===== config.mk =====
export PLATFORM = ihp-sg13g2
export DESIGN_NAME = hazard_forward_ctrl
export DESIGN_NICKNAME = d
export VERILOG_FILES = /design/src/rtl/hazard_forward_ctrl.sv
export SDC_FILE = /design/constraint.sdc
export NUM_CORES = 1
export LEC_CHECK = 0
export BUFFER_PORTS_ARGS = -buffer_cell sg13g2_buf_1
export CORE_MARGIN = 35
export CORE_UTILIZATION = 55
export CTS_BUF_LIST = sg13g2_buf_16
export CTS_CLUSTER_DIAMETER = 60
export DETAILED_ROUTE_END_ITERATION = 10
export PLACE_DENSITY = 0.88
export SLEW_MARGIN = 10
export SYNTH_ARGS = -nofsm -noshare
export SYNTH_HDL_FRONTEND = slang
export SYNTH_SLANG_ARGS = --single-unit

===== constraint.sdc =====
create_clock -name clk -period 2.7 [get_ports clk]
set_clock_uncertainty 0.05 [all_clocks]
set_input_delay 0.675 -clock clk [delete_from_list [all_inputs] [get_ports clk]]
set_output_delay 0.675 -clock clk [all_outputs]
set_load 0.05 [all_outputs]

===== src/rtl/hazard_forward_ctrl.sv =====
// ID-stage hazard and forwarding scheduler for the 16-bit 5-stage pipeline.
// Shadows the EX/MEM/WB destinations, selects operand sources, stalls on load-use.
module hazard_forward_ctrl #(
  parameter int REG_BITS  = 3,
  parameter bit ZERO_HARD = 1'b1,
  parameter int CNT_W     = 16
) (
  input  logic                clk,
  input  logic                reset,
  input  logic                id_valid,
  input  logic                id_useA,
  input  logic                id_useB,
  input  logic [REG_BITS-1:0] id_RA,
  input  logic [REG_BITS-1:0] id_RB,
  input  logic                id_RegWr,
  input  logic                id_MemRd,
  input  logic [REG_BITS-1:0] id_Rd,
  input  logic                flush,
  output logic [1:0]          ForwardA,
  output logic [1:0]          ForwardB,
  output logic                stall,
  output logic                bubble,
  output logic [CNT_W-1:0]    stall_cnt,
  output logic [CNT_W-1:0]    bubble_cnt
);

  typedef struct packed {
    logic                v;
    logic                reg_wr;
    logic                mem_rd;
    logic [REG_BITS-1:0] rd;
  } sb_entry_t;

  typedef enum logic [1:0] {
    SRC_REGFILE = 2'd0,
    SRC_EX      = 2'd1,
    SRC_MEM     = 2'd2,
    SRC_WB      = 2'd3
  } fwd_src_e;

  sb_entry_t ex_q, mem_q, wb_q;

  logic ex_a, mem_a, wb_a;
  logic ex_b, mem_b, wb_b;
  logic stall_int, bubble_int;
  fwd_src_e fwd_a, fwd_b;

  function automatic logic producer_match(input sb_entry_t s, input logic use_x,
                                          input logic [REG_BITS-1:0] rx, input logic valid);
    return s.v & s.reg_wr & use_x & valid & (s.rd == rx) & !(ZERO_HARD && (rx == '0));
  endfunction

  // Nearest producer wins; a load still in EX has no result to forward yet.
  function automatic fwd_src_e select_src(input logic ex_m, input logic ex_load,
                                          input logic mem_m, input logic wb_m);
    if (ex_m && !ex_load) return SRC_EX;
    else if (mem_m)       return SRC_MEM;
    else if (wb_m)        return SRC_WB;
    else                  return SRC_REGFILE;
  endfunction

  always_comb begin
    ex_a  = producer_match(ex_q,  id_useA, id_RA, id_valid);
    mem_a = producer_match(mem_q, id_useA, id_RA, id_valid);
    wb_a  = producer_match(wb_q,  id_useA, id_RA, id_valid);
    ex_b  = producer_match(ex_q,  id_useB, id_RB, id_valid);
    mem_b = producer_match(mem_q, id_useB, id_RB, id_valid);
    wb_b  = producer_match(wb_q,  id_useB, id_RB, id_valid);

    stall_int  = !flush & (ex_a | ex_b) & ex_q.mem_rd;
    bubble_int = stall_int | flush | !id_valid;

    fwd_a = SRC_REGFILE;
    fwd_b = SRC_REGFILE;
    if (!stall_int) begin
      fwd_a = select_src(ex_a, ex_q.mem_rd, mem_a, wb_a);
      fwd_b = select_src(ex_b, ex_q.mem_rd, mem_b, wb_b);
    end
  end

  // NOTE: reset is asynchronous, so the combinational outputs are gated by it too;
  // otherwise bubble would follow !id_valid while the block is held in reset.
  always_comb begin
    ForwardA = 2'd0;
    ForwardB = 2'd0;
    stall    = 1'b0;
    bubble   = 1'b0;
    if (!reset) begin
      ForwardA = fwd_a;
      ForwardB = fwd_b;
      stall    = stall_int;
      bubble   = bubble_int;
    end
  end

  // NOTE: all state uses non-blocking assignments so the WB<=MEM<=EX shift reads
  // the pre-edge values of every entry.
  always_ff @(posedge clk or posedge reset) begin
    if (reset) begin
      ex_q  <= '0;
      mem_q <= '0;
      wb_q  <= '0;
    end else begin
      wb_q  <= mem_q;
      mem_q <= ex_q;
      if (bubble_int) ex_q <= '0;
      else            ex_q <= '{v: id_valid, reg_wr: id_RegWr, mem_rd: id_MemRd, rd: id_Rd};
    end
  end

  always_ff @(posedge clk or posedge reset) begin
    if (reset) begin
      stall_cnt  <= '0;
      bubble_cnt <= '0;
    end else begin
      if (stall_int && (stall_cnt != '1))   stall_cnt  <= stall_cnt + CNT_W'(1);
      if (bubble_int && (bubble_cnt != '1)) bubble_cnt <= bubble_cnt + CNT_W'(1);
    end
  end

endmodule

==> results of run 1 <==
path summary, 6_finish.rpt:
| check | slack [ns] | cells past startpoint | end | start |
|---|---|---|---|---|
| worst max-delay path | 0.09 | 8 | ForwardA[1] | id_RA[0] |
| worst min-delay path | 0.15 | 0 | mem_q[5] | ex_q[5] |
| worst max register to register | 1.00 | 9 | bubble_cnt[10] | ex_q[4] |
| worst min register to register | 0.15 | 0 | mem_q[5] | ex_q[5] |
| max in group asynchronous | 1.27 | 4 | stall_cnt[5] | reset |
| min in group asynchronous | 0.80 | 2 | wb_q[0] | reset |
cells by family after synthesis:
logic type	synth area share, %
buffers and inverters	2.01
AO/OA/AOI/OAI	3.84
multiplexers	3.76
XOR/XNOR	11.4
flip-flops	54.1
AND/OR/NAND/NOR	24.9
metrics by stage:
step                      hold slack, ns  setup slack [ns]  cells
after floorplan                    0.143             0.196    238
after global placement             0.145             0.186    298
after detailed placement           0.146             0.132    298
after CTS                          0.150             0.115    307
after global routing               0.157           0.00163    307
final                              0.150            0.0902    307
Yosys cell counts (all sizes together) (2+ instances only):
cell     n  area share, %
nand4    8            2.0
mux2     9            3.8
o21ai    5            1.0
a22oi    3           0.75
and3     2           0.58
nand3    9            1.9
nor3    16            3.7
nand2b   8            1.7
a21o     3           0.88
and4     3            1.0
nand2   26            4.3
nor4    11            2.8
inv      9            1.1
xnor2   14            4.7
buf      5           0.88
a21oi    4           0.84
xor2    20            6.7
nor2    14            2.3
and2     9            1.9
nand3b   3           0.88
dfrbpq  48             54
or2      5            1.0
placed cells by master (no fill, tap or decap), drive strengths merged:
cell,synthesis,routed
xor2,20,20
nor3,16,16
or2,5,5
nor4,11,11
nor2,14,14
buf,5,74
and3,2,2
or3,1,1
a21o,3,3
nand3b,3,3
nand3,9,9
a21oi,4,4
or4,1,1
nand4,8,8
nor2b,1,1
inv,9,9
nand2,26,26
mux2,9,9
and2,9,9
xnor2,14,14
nand2b,8,8
and4,3,3
a221oi,1,1
a22oi,3,3
dfrbpq,48,48
o21ai,5,5
sequential cells by signal (all words and copies together), names as in the netlist:
register and flops:
ex_q 6, stall_cnt 16, wb_q 5, mem_q 5, bubble_cnt 16
area by class of cell:
| class | instances | share of cell area (%) |
|---|---|---|
| inverters | 9 | 0.979 |
| clock buffers | 9 | 7.87 |
| repair buffers | 65 | 9.09 |
| multi-input cells | 176 | 36.7 |
| flip-flops and latches | 48 | 45.3 |
critical path, cell delays in order:
cell,delay (ns)
buf_1,0.11
xor2_1,0.14
nor4_1,0.20
nand2_1,0.15
a21o_1,0.23
nand2_1,0.11
nor3_1,0.07
buf_1,0.19
metal layers:
| layer | up-vias | wire, um | GRT usage (%) |
|---|---|---|---|
| Metal1 | 999 | - | - |
| Metal2 | 854 | 4570 | 11.1 |
| Metal3 | 37 | 3850 | 7.47 |
| Metal4 | 0 | 143 | 0 |
| Metal5 | - | 0 | 0 |
power groups by stage:
| stage | logic (mW) | clock network, mW | registers, mW |
|---|---|---|---|
| 2_1_floorplan | 0.0919 | 0 | 1.22 |
| 3_3_place_gp | 0.264 | 0 | 1.12 |
| 3_5_place_dp | 0.270 | 0 | 1.12 |
| 4_1_cts | 0.271 | 0.694 | 1.12 |
| 5_1_grt | 0.287 | 0.718 | 1.13 |
| 6_report | 0.267 | 0.686 | 1.12 |
==> reports/qor.yml, run 1 <==
status: "finished, final reports clean"
startpoint_type: "input port"
die_x_um: 159
syn_nets: 255
cts_resized: 0
fin_area_mm2: 0.00519
n_fill_cell: 341
cts.clk_slew.worst_paths_ns: 0.02
arrival_ns: 1.88
crit_path_max_fanout: 6
hold_buffers: 0
route.detailed.drc: 0
clkPwrFrac_pct: 33.1
synth_cells: 238
critical_path.endpoint_type: "output port"
netlist_area_mm2: 0.00434
ant_nets: 0
switchingPower_uw: 446
drtPass1Iterations: 4
drv_fanout: 0
htreeDepth: 3
grt_max_degree: 9
synth-seq-area-share_pct: 54.1
share_seq_of_total_power_pct: 54.0
cts_sinks: 48
irDropWorstVdd_v: 0.00636
worstSetupPathType: "input port to output port"
switching_share_pct: 21.6
ys.flop_type: "dfrbpq_1"
n_tap_cell: 0
synth_cell_type_count: 28
cp_data_required_time_ns: 1.98
pwr_density_cell_mw_per_mm2: 399
cts_setup_buffers: 0
antenna_found_initial: 0
finalSetupViolations: 0
setup-tns-final_ns: 0
pwr-share-comb_pct: 12.9
drv_cap: 0
final_core_utilization_pct: 70.2
seq_area_mm2: 0.00235
cts_buffers: 9
die_area_mm2: 0.0252
syn_to_final_growth_pct: 19.4
yosys_warnings: 1
start_util_pct: 58.8
overflow: 0
grt_pass1_wl_um: 13100
routed_wl_um: 8570
fmax_ghz: 0.383
clk_latency_ns: 0.16
relSlewSlack_pct: 88.6
multiInputGateArea_mm2: 0.00191
drt-vias-per-instance: 6.16
wl_per_cell_um: 27.9
dp_hpwl_um: 6880
fin_crit_sh_pct: 96.7
n_antenna_cell: 0
initialDrtViolationCount: 70
port_buffers: 54
worst_pin_slew_ns: 0.285
gp_congestion: 0.505
track_usage_pct: 4.54
slew_viol_final: 0
io_pins: 55
layout-drive-gt1-share_pct: 3.91
placeableCoreArea_mm2: 0.00738
die_h_um: 159
p_leak_nw: 168
vias: 1890
avgSynthCellArea_um2: 18.3
ys_ff_latch: 48
dpl_cell_area_mm2: 0.00478
nets: 326
hp-class: "flop to flop"
rsz0062_at_grt: "no"
grt_pass1_vias: 1899
rows: 22
period_needed_ns: 2.61
hold_viol: 0
cts_tree: "done"
cts_max_path_buffers: 2
cts_root_buffer: "buf_16"
p_total_mw: 2.07
p_int_mw: 1.62
No activity file was read; power rests on OpenSTA's default activity.
==> inputs of run 2 (changes only) <==
--- a/config.mk
+++ b/config.mk
@@ -12,6 +12,7 @@
 export CTS_CLUSTER_DIAMETER = 60
 export DETAILED_ROUTE_END_ITERATION = 10
 export PLACE_DENSITY = 0.88
+export REMOVE_ABC_BUFFERS = 1
 export SLEW_MARGIN = 10
 export SYNTH_ARGS = -nofsm -noshare
 export SYNTH_HDL_FRONTEND = slang
==> reports/qor.yml, run 2 (synthesis results as in run 1) <==
status: "finished, final reports clean"
post-place-cells: 299  # +0.34%
multiInputGateArea_mm2: 0.00191  # unchanged
cp_data_required_time_ns: 1.98  # about the same
cts.clk_slew.worst_paths_ns: 0.02  # about the same
pwr_density_cell_mw_per_mm2: 396  # -0.81%
overflow: 0  # unchanged
drv_fanout: 0  # unchanged
layout-drive-gt1-share_pct: 3.57  # -0.34 points
cp_top_family: "simple AND/OR/NAND/NOR gates"
worstPathCellList: "buf_1 > xor2_1 > nor4_1 > nand2_1 > a21o_1 > nand2_1 > nor3_1 > buf_1"
die_area_mm2: 0.0252  # unchanged
layout_commonest_cell: "buf_1"
seq_area_mm2: 0.00235  # unchanged
htreeDepth: 3  # unchanged
rows: 22  # unchanged
wl_per_cell_um: 27.3  # -2.1%
syn_to_final_growth_pct: 19.5
cts_setup_buffers: 0  # unchanged
die_h_um: 159  # unchanged
startpoint_type: "input port"
slew_viol_final: 0  # unchanged
final_core_utilization_pct: 70.3  # +0.074 points
clk_latency_ns: 0.16  # about the same
rsz0062_at_grt: "no"
grt_max_degree: 9  # unchanged
final_cell_mix: "66 x buf_1, 48 x dfrbpq_1, 26 x nand2_1"
placeableCoreArea_mm2: 0.00738  # unchanged
slowest_delay_ns: 0.22  # about the same
r2r_slack_ns: 0.91  # -0.09 ns
cts_sinks: 48  # unchanged
cts_max_path_buffers: 2  # unchanged
track_usage_pct: 4.49  # -0.057 points
fin_cells: 308  # +0.33%
gp_congestion: 0.519  # +2.7%
io_pins: 55  # unchanged
pre_cts_ws_ns: 0.130  # -0.00211 ns
dpl_cell_area_mm2: 0.00478  # +0.11%
cts_root_buffer: "buf_16"
drtPass1Iterations: 4  # unchanged
r2r-start: "ex_q[4]"
critPathSlowestCell: "a21o_1"
n_antenna_cell: 0  # unchanged
r2r-end: "bubble_cnt[9]"
fmax_ghz: 0.386  # +0.71%
p_leak_nw: 168  # about the same
timing.hold.ws_ns: 0.153  # +0.00289 ns
cts_resized: 0  # unchanged
whs_endpoint: "mem_q[5]"
n_tap_cell: 0  # unchanged
port_buffers: 54  # unchanged
arrival_ns: 1.87  # about the same
start_util_pct: 58.8  # unchanged
cp.buffers_inverters: 2  # unchanged
route.detailed.drc: 0  # unchanged
critical_path.endpoint_type: "output port"
hp-class: "flop to flop"
relSlewSlack_pct: 84.0  # -4.6 points
cts_buffers: 9  # unchanged
n_fill_cell: 335  # -1.8%
drt-vias-per-instance: 6.10  # -0.85%
crit_path_max_fanout: 6  # unchanged
worstSetupPathType: "input port to output port"
ant_nets: 0  # unchanged
period_needed_ns: 2.59  # -0.0185 ns
worst_pin_slew_ns: 0.401  # +0.116 ns
grt_pass1_vias: 1949  # +2.6%
grt_pass1_wl_um: 12900  # -1.8%
cts_tree: "done"
dp_hpwl_um: 6940  # +0.90%
fin_area_mm2: 0.00519  # +0.10%
reg2reg_depth: 9  # unchanged
hold_viol: 0  # unchanged
drv_cap: 0  # unchanged
top_regs: "bubble_cnt x16, stall_cnt x16, ex_q x6"
fin_crit_sh_pct: 96.0  # -0.69 points
vias: 1880  # -0.53%
initialDrtViolationCount: 116  # +66%
hold_buffers: 0  # unchanged
antenna_found_initial: 0  # unchanged
nets: 327  # +0.31%
setup-tns-final_ns: 0  # unchanged
hp-start: "ex_q[5]"
p_total_mw: 2.06  # -0.70%
routed_wl_um: 8410  # -1.8%
die_x_um: 159  # unchanged
irDropWorstVdd_v: 0.00351  # -45%
finalSetupViolations: 0  # unchanged
whs_path_depth: 0  # unchanged
worst_slack_ns: 0.109  # +0.0185 ns
==> run 2: cell types whose count changed in the layout (fill, tap and decap cells not counted) <==
| cell | before | now |
|---|---|---|
| buf_1 | 65 | 66 |
| inv_1 | 8 | 9 |
| inv_2 | 1 | 0 |
==> run 2: layout make-up <==
| type | count | share of cell area [%] |
|---|---|---|
| flip-flops and latches | 48 | 45.3 |
| multi-input cells | 176 | 36.7 |
| repair buffers | 66 | 9.22 |
| clock buffers | 9 | 7.86 |
| inverters | 9 | 0.943 |
==> run 2: worst reg2reg max path: cells and delay by family, from the launching register on <==
family,cells,stage delay [ns]
AO/OA/AOI/OAI,1,0.17
buffers and inverters,3,0.43
AND/OR/NAND/NOR,4,0.63
multiplexers,1,0.20
flip-flops,1,0.18
==> run 2: how the worst max path moves through the flow <==
stage                     cells after the start     endpoint  slack [ns]  startpoint
after floorplan                               3  ForwardA[1]       -0.23       reset
after global placement                        8  ForwardA[1]        0.19    id_RB[2]
after detailed placement                      8  ForwardA[1]        0.13    id_RA[2]
after CTS                                     8  ForwardA[1]        0.13    id_RA[2]
after global routing                          8  ForwardA[1]        0.01    id_RB[2]
final                                         8  ForwardA[1]        0.11    id_RA[2]
==> run 2: routing by layer <==
layer   global-route usage, %  vias to the layer above  wire length, um
Metal1                      -                     1004                -
Metal2                   11.8                      841             4670
Metal3                   6.70                       35             3580
Metal4                      0                        0              160
Metal5                      0                        -                0
==> run 2: report_power, final <==
| part | internal (mW) | switching, mW |
|---|---|---|
| registers | 1.06 | 0.0523 |
| clock network | 0.483 | 0.195 |
| logic | 0.0803 | 0.184 |
| total | 1.62 | 0.432 |
==> inputs of run 3 (changes only) <==
--- a/config.mk
+++ b/config.mk
@@ -11,6 +11,7 @@
 export CTS_BUF_LIST = sg13g2_buf_16
 export CTS_CLUSTER_DIAMETER = 60
 export DETAILED_ROUTE_END_ITERATION = 10
+export MAX_ROUTING_LAYER = Metal4
 export PLACE_DENSITY = 0.88
 export REMOVE_ABC_BUFFERS = 1
 export SLEW_MARGIN = 10
==> reports/qor.yml, run 3 (synthesis results as in run 1) <==
critical_path.endpoint_type: "output port"
top_regs: "bubble_cnt x16, stall_cnt x16, ex_q x6"
irDropWorstVdd_v: 0.00350  # about the same
n_antenna_cell: 0  # unchanged
fin_crit_sh_pct: 95.8  # -0.16 points
startpoint_type: "input port"
initialDrtViolationCount: 127  # +9.5%
worst_pin_slew_ns: 0.394  # -0.00694 ns
pwr_density_cell_mw_per_mm2: 396  # about the same
layout-drive-gt1-share_pct: 3.57  # unchanged
drtPass1Iterations: 4  # unchanged
hold_buffers: 0  # unchanged
crit_end: "ForwardA[1]"
reg2reg_depth: 9  # unchanged
layout_commonest_cell: "buf_1"
arrival_ns: 1.86  # about the same
cp_data_required_time_ns: 1.98  # about the same
grt_pass1_wl_um: 12900  # +0.56%
dp_hpwl_um: 6940  # unchanged
dpl_cell_area_mm2: 0.00478  # unchanged
worst_slack_ns: 0.113  # +0.00433 ns
period_needed_ns: 2.59  # -0.00433 ns
route.detailed.drc: 0  # unchanged
nets: 327  # unchanged
cts_buffers: 9  # unchanged
fmax_ghz: 0.387  # +0.17%
rows: 22  # unchanged
fin_area_mm2: 0.00519  # unchanged
hp-class: "flop to flop"
finalSetupViolations: 0  # unchanged
drv_cap: 0  # unchanged
cts_sinks: 48  # unchanged
grt_pass1_vias: 1952  # +0.15%
syn_to_final_growth_pct: 19.5  # unchanged
track_usage_pct: 6.22  # +1.7 points
placeableCoreArea_mm2: 0.00738  # unchanged
slew_viol_final: 0  # unchanged
antenna_found_initial: 0  # unchanged
cts_max_path_buffers: 2  # unchanged
status: "finished, final reports clean"
r2r-end: "bubble_cnt[9]"
pre_cts_ws_ns: 0.130  # unchanged
final_cell_mix: "66 x buf_1, 48 x dfrbpq_1, 26 x nand2_1"
htreeDepth: 3  # unchanged
die_x_um: 159  # unchanged
vias: 1883  # +0.16%
cts_setup_buffers: 0  # unchanged
drv_fanout: 0  # unchanged
port_buffers: 54  # unchanged
n_tap_cell: 0  # unchanged
hold_viol: 0  # unchanged
routed_wl_um: 8420  # about the same
cts_tree: "done"
setup.worst_path.start: "id_RA[2]"
cts_root_buffer: "buf_16"
io_pins: 55  # unchanged
p_leak_nw: 168  # unchanged
ant_nets: 0  # unchanged
overflow: 0  # unchanged
die_h_um: 159  # unchanged
crit_path_max_fanout: 6  # unchanged
relSlewSlack_pct: 84.3  # +0.28 points
wl_per_cell_um: 27.3  # about the same
die_area_mm2: 0.0252  # unchanged
cts_resized: 0  # unchanged
cts.clk_slew.worst_paths_ns: 0.02  # about the same
rsz0062_at_grt: "no"
grt_max_degree: 9  # unchanged
r2r_slack_ns: 0.91  # about the same
start_util_pct: 58.8  # unchanged
clk_latency_ns: 0.16  # about the same
r2r-start: "ex_q[4]"
drt-vias-per-instance: 6.11  # +0.16%
gp_congestion: 0.643  # +24%
worstSetupPathType: "input port to output port"
-- run 3: worst min path at each step --
| stage | startpoint | to | slack, ns | cells past startpoint |
|---|---|---|---|---|
| 5_1_grt | ex_q[5] | mem_q[5] | 0.16 | 0 |
| 2_1_floorplan | ex_q[5] | mem_q[5] | 0.14 | 0 |
| 4_1_cts | ex_q[5] | mem_q[5] | 0.15 | 0 |
| 3_3_place_gp | ex_q[5] | mem_q[5] | 0.14 | 0 |
| 6_report | ex_q[5] | mem_q[5] | 0.15 | 0 |
| 3_5_place_dp | mem_q[5] | wb_q[5] | 0.15 | 0 |
-- run 3: area by class of cell --
type	instances	area [um^2]
clock buffer	9	408
sequential	48	2350
fill	335	2190
inverter	9	49.0
multi-input combinational	176	1910
timing repair buffer	66	479
-- run 3: where the power goes --
group	switching, mW	total [mW]	internal [mW]
Sequential	0.0528	1.11	1.06
Combinational	0.184	0.265	0.0803
Clock	0.195	0.678	0.483
-- run 3: metrics by stage --
stage / setup TNS, ns / util, % / power (mW) / hold WS [ns] / instances
finish: 0 / 70.3 / 2.06 / 0.154 / 308
CTS: 0 / 70.3 / 2.07 / 0.154 / 308
global placement: 0 / 64.8 / 1.38 / 0.145 / 299
floorplan: -0.477 / - / 1.31 / 0.143 / 233
detailed placement: 0 / 64.8 / 1.39 / 0.146 / 299
global route: 0 / 70.3 / 2.12 / 0.159 / 308
-- run 3: per-layer routing --
layer   routed length (um)  global-route usage, %  vias up
Metal5                   0                      -        -
Metal4                 148                      0        0
Metal3                3570                   6.68       31
Metal2                4690                   11.9      851
Metal1                   -                      -     1001
-- run 3: worst max-delay path, stage by stage --
cell	delay, ns
buf_1	0.10
xor2_1	0.12
nor4_1	0.20
nand2_1	0.17
a21o_1	0.22
nand2_1	0.11
nor3_1	0.07
buf_1	0.19
